===== src/rtl/pipe_stage_skid_if.sv =====
// Valid/ready handshake bundle carrying a decoded instruction
// (opaque payload plus control) between pipeline stages.
interface pipe_stage_skid_if #(
  parameter int PAYLOAD_W = 100,
  parameter int CTRL_W    = 11
);
  logic                 valid;
  logic                 ready;
  logic [PAYLOAD_W-1:0] data;
  logic [CTRL_W-1:0]    ctrl;

  modport master (
    output valid,
    output data,
    output ctrl,
    input  ready
  );

  modport slave (
    input  valid,
    input  data,
    input  ctrl,
    output ready
  );
endinterface


===== src/rtl/pipe_stage_skid.sv =====
// Decode-to-execute stage register with a two-entry skid buffer,
// synchronous flush and saturating stall/bubble statistics.
module pipe_stage_skid #(
  parameter int PAYLOAD_W = 100,
  parameter int CTRL_W    = 11,
  parameter int CNT_W     = 16
) (
  input  logic                 clk,
  input  logic                 reset,
  pipe_stage_skid_if.slave     in_if,
  pipe_stage_skid_if.master    out_if,
  input  logic                 flush,
  input  logic                 clr_stats,
  output logic [CNT_W-1:0]     stall_cnt,
  output logic [CNT_W-1:0]     bubble_cnt
);

  typedef enum logic [1:0] {
    EMPTY = 2'd0,
    ONE   = 2'd1,
    FULL  = 2'd2
  } state_t;

  state_t               state;
  logic [PAYLOAD_W-1:0] main_data;
  logic [CTRL_W-1:0]    main_ctrl;
  logic [PAYLOAD_W-1:0] skid_data;
  logic [CTRL_W-1:0]    skid_ctrl;

  logic in_ready;
  logic out_valid;
  logic accept;
  logic take;
  logic stall;
  logic bubble;

  // Handshake flags depend on registered state only.
  assign in_ready  = (state != FULL);
  assign out_valid = (state != EMPTY);

  assign accept = in_if.valid & in_ready;
  assign take   = out_valid & out_if.ready;
  assign stall  = out_valid & ~out_if.ready;
  assign bubble = ~out_valid & out_if.ready;

  assign in_if.ready  = in_ready;
  assign out_if.valid = out_valid;
  assign out_if.data  = main_data;
  assign out_if.ctrl  = out_valid ? main_ctrl : '0;

  always_ff @(posedge clk or posedge reset) begin
    if (reset) begin
      state     <= EMPTY;
      main_data <= '0;
      main_ctrl <= '0;
      skid_data <= '0;
      skid_ctrl <= '0;
    end else if (flush) begin
      state <= EMPTY;
    end else begin
      unique case (state)
        EMPTY: begin
          if (accept) begin
            main_data <= in_if.data;
            main_ctrl <= in_if.ctrl;
            state     <= ONE;
          end
        end
        ONE: begin
          if (accept && take) begin
            main_data <= in_if.data;
            main_ctrl <= in_if.ctrl;
          end else if (accept) begin
            skid_data <= in_if.data;
            skid_ctrl <= in_if.ctrl;
            state     <= FULL;
          end else if (take) begin
            state <= EMPTY;
          end
        end
        FULL: begin
          if (take) begin
            main_data <= skid_data;
            main_ctrl <= skid_ctrl;
            state     <= ONE;
          end
        end
        default: state <= EMPTY;
      endcase
    end
  end

  always_ff @(posedge clk or posedge reset) begin
    if (reset) begin
      stall_cnt  <= '0;
      bubble_cnt <= '0;
    end else if (clr_stats) begin
      stall_cnt  <= '0;
      bubble_cnt <= '0;
    end else begin
      if (stall && stall_cnt != '1)
        stall_cnt <= stall_cnt + 1'b1;
      if (bubble && bubble_cnt != '1)
        bubble_cnt <= bubble_cnt + 1'b1;
    end
  end

endmodule

===== src/flat_wrapper.sv =====
// flat-port wrapper written by rule: the top's interface ports become plain ports
module pipe_stage_skid_flat 
#(
  parameter int PAYLOAD_W = 100,
  parameter int CTRL_W    = 11,
  parameter int CNT_W     = 16
)
  (clk, reset, flush, clr_stats, stall_cnt, bubble_cnt, in_if_valid, in_if_data, in_if_ctrl, in_if_ready, out_if_valid, out_if_data, out_if_ctrl, out_if_ready);
  pipe_stage_skid_if #(.PAYLOAD_W(PAYLOAD_W), .CTRL_W(CTRL_W)) in_if_i ();
  pipe_stage_skid_if #(.PAYLOAD_W(PAYLOAD_W), .CTRL_W(CTRL_W)) out_if_i ();
  input  logic clk;
  input  logic reset;
  input  logic flush;
  input  logic clr_stats;
  output logic [CNT_W-1:0] stall_cnt;
  output logic [CNT_W-1:0] bubble_cnt;
  input wire logic [$bits(in_if_i.valid)-1:0] in_if_valid;
  input wire logic [$bits(in_if_i.data)-1:0] in_if_data;
  input wire logic [$bits(in_if_i.ctrl)-1:0] in_if_ctrl;
  output wire logic [$bits(in_if_i.ready)-1:0] in_if_ready;
  output wire logic [$bits(out_if_i.valid)-1:0] out_if_valid;
  output wire logic [$bits(out_if_i.data)-1:0] out_if_data;
  output wire logic [$bits(out_if_i.ctrl)-1:0] out_if_ctrl;
  input wire logic [$bits(out_if_i.ready)-1:0] out_if_ready;
  assign in_if_i.valid = in_if_valid;
  assign in_if_i.data = in_if_data;
  assign in_if_i.ctrl = in_if_ctrl;
  assign in_if_ready = in_if_i.ready;
  assign out_if_valid = out_if_i.valid;
  assign out_if_data = out_if_i.data;
  assign out_if_ctrl = out_if_i.ctrl;
  assign out_if_i.ready = out_if_ready;
  pipe_stage_skid #(.PAYLOAD_W(PAYLOAD_W), .CTRL_W(CTRL_W), .CNT_W(CNT_W)) u_core (.clk(clk), .reset(reset), .in_if(in_if_i), .out_if(out_if_i), .flush(flush), .clr_stats(clr_stats), .stall_cnt(stall_cnt), .bubble_cnt(bubble_cnt));
endmodule

===== config.mk =====
export PLATFORM = ihp-sg13g2
export DESIGN_NAME = pipe_stage_skid_flat
export DESIGN_NICKNAME = d
export VERILOG_FILES = /design/src/rtl/pipe_stage_skid_if.sv /design/src/rtl/pipe_stage_skid.sv /design/src/flat_wrapper.sv
export SDC_FILE = /design/constraint.sdc
export NUM_CORES = 1
export LEC_CHECK = 0
export BUFFER_PORTS_ARGS = -buffer_cell sg13g2_buf_2
export CAP_MARGIN = 20
export CORE_UTILIZATION = 55
export CTS_BUF_LIST = sg13g2_buf_4 sg13g2_buf_8 sg13g2_buf_16
export DETAILED_ROUTE_END_ITERATION = 16
export HOLD_SLACK_MARGIN = 0.08
export PLACE_DENSITY = 0.89
export SETUP_SLACK_MARGIN = 0.05
export SYNTH_ARGS = -nofsm -noshare
export SYNTH_HDL_FRONTEND = slang
export SYNTH_SLANG_ARGS = --single-unit

===== constraint.sdc =====
create_clock -name clk -period 7.8 [get_ports clk]
set_input_delay 2.34 -clock clk [delete_from_list [all_inputs] [get_ports clk]]
set_output_delay 2.34 -clock clk [all_outputs]
set_load 0.02 [all_outputs]

==> metrics list, run 1 <==
* Status: finished, final reports clean
* Buffers on Ports: 261
- The final hold violation count came to 0.
- The clock net in this run drives a total of around 260 sinks.
* CP Max Fanout: 8
- In the routed layout, each cell is associated on average with a via count of 6.24.
* Total number of placement rows: approximately 50
- For this configuration, the core starts out at a cell density of 0.562.
* Most Used Layer, Global Route: Metal2
* Half-perimeter wire length after detailed placement: 30900 um
- Final-report max-slew violation count: 0
* Setup TNS: 0 ns
- Dividing the final minimum period by the clock period gives 0.522.
- Along the worst hold path, the cell count comes to 1.
* Remaining Overflow, GRT: 0
- Of all cell types, the one taking the most synthesized area is dfrbpq_1.
- R2R depth: 9
* Simple-gate share of the synthesized area: 0.0602
- DR iter-0 viols: roughly 400
- A synthesized cell averages ~25 um^2.
- After the last flow step, the layout net total stands at around 1300.
* Total wirelength of the detailed-routed design: slightly below 40000 um
* Die Footprint: approximately 54000 um^2
- Setup repair after global routing missed its margin: no
- Sequential share of the synthesized area: 0.592
* Register bit total from synthesis: 256
- Final period demand of the worst path: around 4 ns
- Among all stages on the critical path, the largest delay is contributed by buf_1.
- Max Cap Viol: 0
- Area share of xor/xnor cells in the synthesized design: 0
- At the end of routability-driven placement, the weighted congestion stood at between 0.5 and 0.6.
- Total power: 3.71 mW
- N_diodes: 0
* Most frequently used flop master after synthesis: dfrbpq_1
- The worst setup path is captured at a flop.
- Number of instances in the synthesized netlist: around 840
- Maximum vdd ir drop: between 1 and 1.5 mV
- Worst-Skew Late Latency: between 0.2 and 0.3 ns
* Total number of vias: approximately 7400
- The first detailed-routing pass ran for 4 iterations.
- Ranking of synthesized cells by area: dfrbpq_1 (59%), mux2_1 (29%), buf_8 (1.6%)
- TritonCTS clock tree: done
- Critical path class: in2reg
- Leaving out fill and tap cells, the most frequent cells in the layout are mux2_1 (343), buf_2 (261), dfrbpq_1 (256), buf_1 (105), buf_16 (32).
* Compound-gate portion of the synthesized area: 0.0170
* Slew Limit Headroom: 0.840
* Final cell area excluding filler cells: around 25000 um^2
- Largest family of logic cells by synthesized area: multiplexers
- H-tree levels: 3
- Peak Freq: approximately 250 MHz
* LEAKAGE: around 1000 nW
* Clock slew at reported path FFs: approximately 0.020 ns
- Synth-to-layout area growth: 19.2%
- After detailed placement, the total cell area comes to 23600 um^2.
* Antenna violations before repair: 0
- STA classifies the critical path startpoint as an input pin.
* List of cells traversed by the critical path: buf_2 -> nor2b_1 -> o21ai_1 -> a21oi_2 -> buf_1 -> buf_1 -> buf_1 -> buf_1 -> buf_1 -> mux2_1
- Taps Inserted: 0
* Area of the core region: 37800 um^2
- Gates resized during post-CTS repair numbered 0.
- The cell area that synthesis handed to floorplanning was 21200 um^2.
- Leaving out fill and tap cells, the most frequent cell in the layout is mux2_1.
* Drt wl/cell: about 33 um
- The most numerous cell type found on the critical path is buf_1.
- Actual slew at the worst max-slew pin: between 0.4 and 0.5 ns
- Count of filler cells inserted in the layout: 1606
- Of the post-synthesis cell area, the dominant cell type holds 0.592.
- Entering global routing, the biggest net connects 9 pins.
* Postcts setup bufs: 0
* Count of boundary I/O pins: around 260
- Share of layout cells above drive strength 1: 0.261
* GR Util Metal2: 0.234
- TritonCTS created 41 clock buffers.
- Overall die height: around 230 um
- At the worst endpoint, the required time is 7.97 ns.
* Total power divided by cell area: about 150 nW/um^2
- Setup violations remaining at the end of the flow were counted as 0.
- For this run, global-route usage on Metal4 was measured as 0.
- Worst hold path class: reg2reg
- GRT Util Overall: 0.0959
- For this run, global-route usage on Metal3 was measured as 0.158.
- Distinct cell type count after synthesis: 30
- Post-synthesis net count: about 960
* Critical Path AT: 4.24 ns
- Share of cell area taken by muxes after synthesis: 0.294
- Remaining design rule violation count: 0
- Synthesis Warnings: 1
- The via count of the first global-routing pass is a little over 8000.
- Maximum buffer depth of the clock tree: 3
* Detail Route Antenna Nets: 0
- Wire length of the first global-routing pass: approximately 60000 um
- Hold repair after CTS inserted 0 buffers.
- Skew final: just under 0.007 ns
- In this design, the stage delay of the slowest critical-path cell is approximately 0.25 ns.
- The tree is rooted in a buf_8.
- The max-fanout violation count was 0.
* Die Width: around 230 um
area by class of cell:
class	instances	area (um^2)	area share
inverter	15	83.5	0.00330
timing repair buffer	366	3130	0.124
clock buffer	41	1660	0.0658
multi-input combinational	512	7860	0.311
sequential	256	12500	0.496
synthesized netlist by cell type, types with 3 or more instances:
cell type	number
mux2_1	343
dfrbpq_1	256
a21oi_1	22
buf_2	20
nor3_1	19
nor2_1	18
nand2_1	16
and2_1	14
buf_1	14
buf_8	14
inv_1	14
o21ai_1	13
nand4_1	12
nor2b_1	12
nand3_1	10
and4_1	8
buf_4	7
nor4_1	6
nor4_2	3
power by group:
group	internal (mW)	total, mW	switching [mW]
clock	0.680	1.04	0.362
sequential	2.13	2.23	0.102
combinational	0.242	0.437	0.195
worst max-delay path, delay by kind of cell:
kind                   cells  cell delay, ns
AO/OA/AOI/OAI              2            0.36
buffers and inverters      6            1.16
multiplexers               1            0.21
AND/OR/NAND/NOR            1            0.17
flip-flops by register name, summed over array words and instances (netlist names):
| name | flops |
|---|---|
| u_core.out_if.data | 100 |
| u_core.skid_data | 100 |
| u_core.bubble_cnt | 16 |
| u_core.stall_cnt | 16 |
| u_core.main_ctrl | 11 |
| u_core.skid_ctrl | 11 |
| u_core.state | 2 |
per-layer routing:
metal / wire [um] / vias to the layer above / share of wire
Metal2: 20300 / 3386 / 0.52
Metal1: - / 3934 / -
Metal5: 0 / - / 0
Metal3: 18400 / 100 / 0.47
Metal4: 653 / 0 / 0.017
logic make-up (layout without fill, tap and decap cells):
family / Yosys count / after routing
multiplexers: 343 / 343
buffers and inverters: 70 / 422
flip-flops: 256 / 256
AND/OR/NAND/NOR: 131 / 131
AO/OA/AOI/OAI: 38 / 38
worst paths after layout:
path | startpoint | endpoint | slack [ns]
max | in_if_valid | u_core.out_if.data[26] | 3.73
min | u_core.skid_data[24] | u_core.skid_data[24] | 0.31
max reg2reg | u_core.state[1] | u_core.out_if.data[26] | 5.65
min reg2reg | u_core.skid_data[24] | u_core.skid_data[24] | 0.31
max in group asynchronous | reset | u_core.out_if.data[44] | 4.20
min in group asynchronous | reset | u_core.main_ctrl[10] | 2.40
stage by stage:
| stage | std cells | hold WS [ns] | util | worst slack, ns |
|---|---|---|---|---|
| 6_report | 1190 | 0.314 | 0.670 | 3.73 |
| 5_1_grt | 1190 | 0.321 | 0.670 | 3.55 |
| 4_1_cts | 1190 | 0.316 | 0.670 | 3.73 |
| 3_5_place_dp | 1149 | 0.309 | 0.625 | 3.42 |
| 3_3_place_gp | 1149 | 0.305 | 0.625 | 3.52 |
| 2_1_floorplan | 838 | 0.298 | - | 0.927 |
(Power assumes the default switching activity.)
==> run 2, diff against run 1 <==
--- a/config.mk
+++ b/config.mk
@@ -7,11 +7,11 @@
 export LEC_CHECK = 0
 export BUFFER_PORTS_ARGS = -buffer_cell sg13g2_buf_2
 export CAP_MARGIN = 20
-export CORE_UTILIZATION = 55
+export CORE_UTILIZATION = 50
 export CTS_BUF_LIST = sg13g2_buf_4 sg13g2_buf_8 sg13g2_buf_16
 export DETAILED_ROUTE_END_ITERATION = 16
 export HOLD_SLACK_MARGIN = 0.08
-export PLACE_DENSITY = 0.89
+export PLACE_DENSITY = 0.86
 export SETUP_SLACK_MARGIN = 0.05
 export SYNTH_ARGS = -nofsm -noshare
 export SYNTH_HDL_FRONTEND = slang
==> constraint.sdc (replaced) <==
create_clock -name clk -period 3.6 [get_ports clk]
set_input_delay 1.08 -clock clk [delete_from_list [all_inputs] [get_ports clk]]
set_output_delay 1.08 -clock clk [all_outputs]
set_load 0.02 [all_outputs]
==> metrics list, run 2 (synthesis gave the netlist of run 1 again) <==
* Status: finished, final reports clean
- For this run, the total global-route usage over all layers was measured as 0.0889.
- Final number of hold-violating endpoints: 0
- For the final routed database, the setup TNS stands at 0 ns.
* Clock network power share: 0.281
* DR iter-0 viols: 350
* TritonCTS buffer count: 41
- The die covers 58000 um^2.
* Half-perimeter wire length after detailed placement: 31100 um
* Clk Tree Root Cell: buf_8
* Capturing element type of the critical path: flop
* N_diodes: 0
- The detail route stage leaves a number of antenna-violating nets equal to 0.
- NumNets Final: ~1300
- Clock tree synthesis found a total of between 200 and 300 sinks.
- Setup slack on the worst reg-to-reg path comes out at approximately 1.6 ns.
- For this design the ratio of total power to cell area is about 320 nW/um^2.
- Count of boundary I/O pins: 262
* Crit-path leading delay family: buffers and inverters
* Drt wl/cell: ~33 um
- After filler insertion, the fill cell instance count of the layout stands at approximately 2000.
- Hold Buf Count CTS: 0
- TritonCTS clock tree: done
* Peak Freq: ~430 MHz
- The die is ~240 um wide.
- Number of optimization iterations in the first detailed-route pass: 4
* Worst hold path class: reg2reg
* Area of the core region: 41900 um^2
* Remaining Overflow, GRT: 0
- Once the clock tree was built, the resizer swapped 0 gates to a different size.
- Type of origin of the critical path: input pin
- Critical path class: in2reg
- Setup violations remaining at the end of the flow were counted as 0.
- For this floorplan the total number of well-tap instances is 0.
- Routed Metal3 length: about 19000 um
- STA puts the critical path data arrival time at ~2.5 ns.
- The final count of pins violating max slew came to 0.
* Max Cap Viol: 0
- Combinational Power Share: 0.117
* Postcts setup bufs: 0
- Net switching power: around 1.4 mW
- Among the stages of the critical path, the cell type that occurs most often is buf_1.
* Overall die height: between 200 and 250 um
* Slew Limit Headroom: 0.839
* Switching fraction of total power: 0.177
- Metal4 layer wire length in the routed design: around 370 um
* Synth-to-layout area growth: 19.3%
- The initial utilization of the core area, before any placement, comes to 0.506.
- Maximum buffer depth of the clock tree: 3
- Buffers on Ports: roughly 260
- Largest net degree at the start of global routing: 9
- Maximum vdd ir drop: between 3 and 4 mV
- The detailed router put a total of 20000 um of wire on Metal2.
* Remaining design rule violation count: 0
* Pins over their fanout limit: 0
- Min Hold Slack: around 0.31 ns
- Cell internal pwr: ~6.6 mW
* CP max stage delay: between 0.2 and 0.3 ns
- Final GP Congestion: about 0.60
- Together, buffers and inverters on the worst path number 4.
- For the worst setup path, the data required time is ~3.8 ns.
- The number of antenna violations at the first check in global routing came to 0.
* Final period demand of the worst path: about 2.3 ns
- In the routed layout, each cell is associated on average with a via count of about 6.2.
- The routed layout has about 7400 vias.
- The initialized floorplan defines 54 standard-cell rows.
- H-tree levels: 3
* FF/Latch Area: between 10000 and 15000 um^2
* Number of global-route vias before repair: just over 8000
- At the pin with the least slew margin, the transition time is about 0.40 ns.
- Of the cells placed in the final design, the portion with a size suffix greater than 1 is 0.263.
- Along the worst path, the maximum fanout reaches 8.
- Part of the total power dissipated in sequential elements: 0.601
- The library cell used most frequently in the layout, excluding fill and tap cells, is mux2_1.
* Final cycle utilization of the critical path: 0.643
- The multi-input combinational cells in the finished layout cover a total of approximately 7900 um^2.
- Worst-Skew Late Latency: roughly 0.29 ns
- Total wirelength of the detailed-routed design: a little under 40000 um
- Clock slew at reported path FFs: roughly 0.020 ns
* Skew final: between 0.006 and 0.007 ns
* Wire length of the first global-routing pass: ~60000 um
- LEAKAGE: ~1200 nW
* Leading cell types in the layout, fill and taps excluded: mux2_1 (343), buf_2 (264), dfrbpq_1 (256), buf_1 (104), buf_16 (32)
- For this design, the slowest cell found on the critical path is buf_1.
- The signal on the critical path passes through buf_2 -> nor2b_1 -> o21ai_1 -> a21oi_2 -> buf_1 -> buf_1 -> buf_1 -> mux2_1.
- Setup repair after global routing missed its margin: no
run 2: changes by cell type in the layout (fill, tap and decap cells not counted):
cell   delta
buf_2     +3
buf_1     -1
inv_1     -1
inv_2     +1
run 2: power groups by stage:
stage	Clock [mW]	Sequential, mW	Combinational (mW)
after floorplan	0	4.94	0.493
after global placement	0	4.85	0.925
after detailed placement	0	4.86	0.951
after CTS	2.28	4.84	0.954
after global routing	2.39	4.89	1.02
final	2.26	4.84	0.944
run 2: through the flow:
stage / worst slack, ns / cell area (um^2) / instances / util / total power [mW]
finish: 1.29 / 25300 / 1192 / 0.603 / 8.05
global route: 1.12 / 25300 / 1192 / 0.603 / 8.29
CTS: 1.25 / 25300 / 1192 / 0.603 / 8.08
detailed placement: 0.971 / 23600 / 1151 / 0.564 / 5.81
global placement: 1.00 / 23600 / 1151 / 0.564 / 5.78
floorplan: 0.123 / 21200 / 838 / - / 5.44
run 2: area by class of cell:
| type | instances | area share |
|---|---|---|
| repair buffers | 368 | 0.124 |
| clock buffers | 41 | 0.0658 |
| flip-flops and latches | 256 | 0.496 |
| inverters | 15 | 0.00337 |
| multi-input cells | 512 | 0.311 |
run 2: final timing paths:
| kind | from | end | cells past startpoint |
|---|---|---|---|
| min in group asynchronous | reset | u_core.skid_ctrl[0] | 2 |
| max in group asynchronous | reset | u_core.stall_cnt[11] | 5 |
| hold reg to reg | u_core.out_if.data[73] | u_core.out_if.data[73] | 1 |
| setup reg to reg | u_core.state[0] | u_core.out_if.data[88] | 9 |
| hold / removal | u_core.out_if.data[73] | u_core.out_if.data[73] | 1 |
| setup / recovery | in_if_valid | u_core.out_if.data[19] | 8 |
run 2: metal layers:
metal	part of all wire	track usage
Metal3	0.49	0.155
Metal2	0.51	0.204
Metal5	0	0
Metal4	0.0093	0
run 2: worst reg2reg max path: stages (launching register included):
cell,delay [ns]
dfrbpq_1,0.21
inv_1,0.06
nand2_1,0.12
buf_1,0.22
buf_1,0.25
buf_1,0.25
buf_1,0.22
buf_1,0.25
mux2_1,0.21
mux2_1,0.12
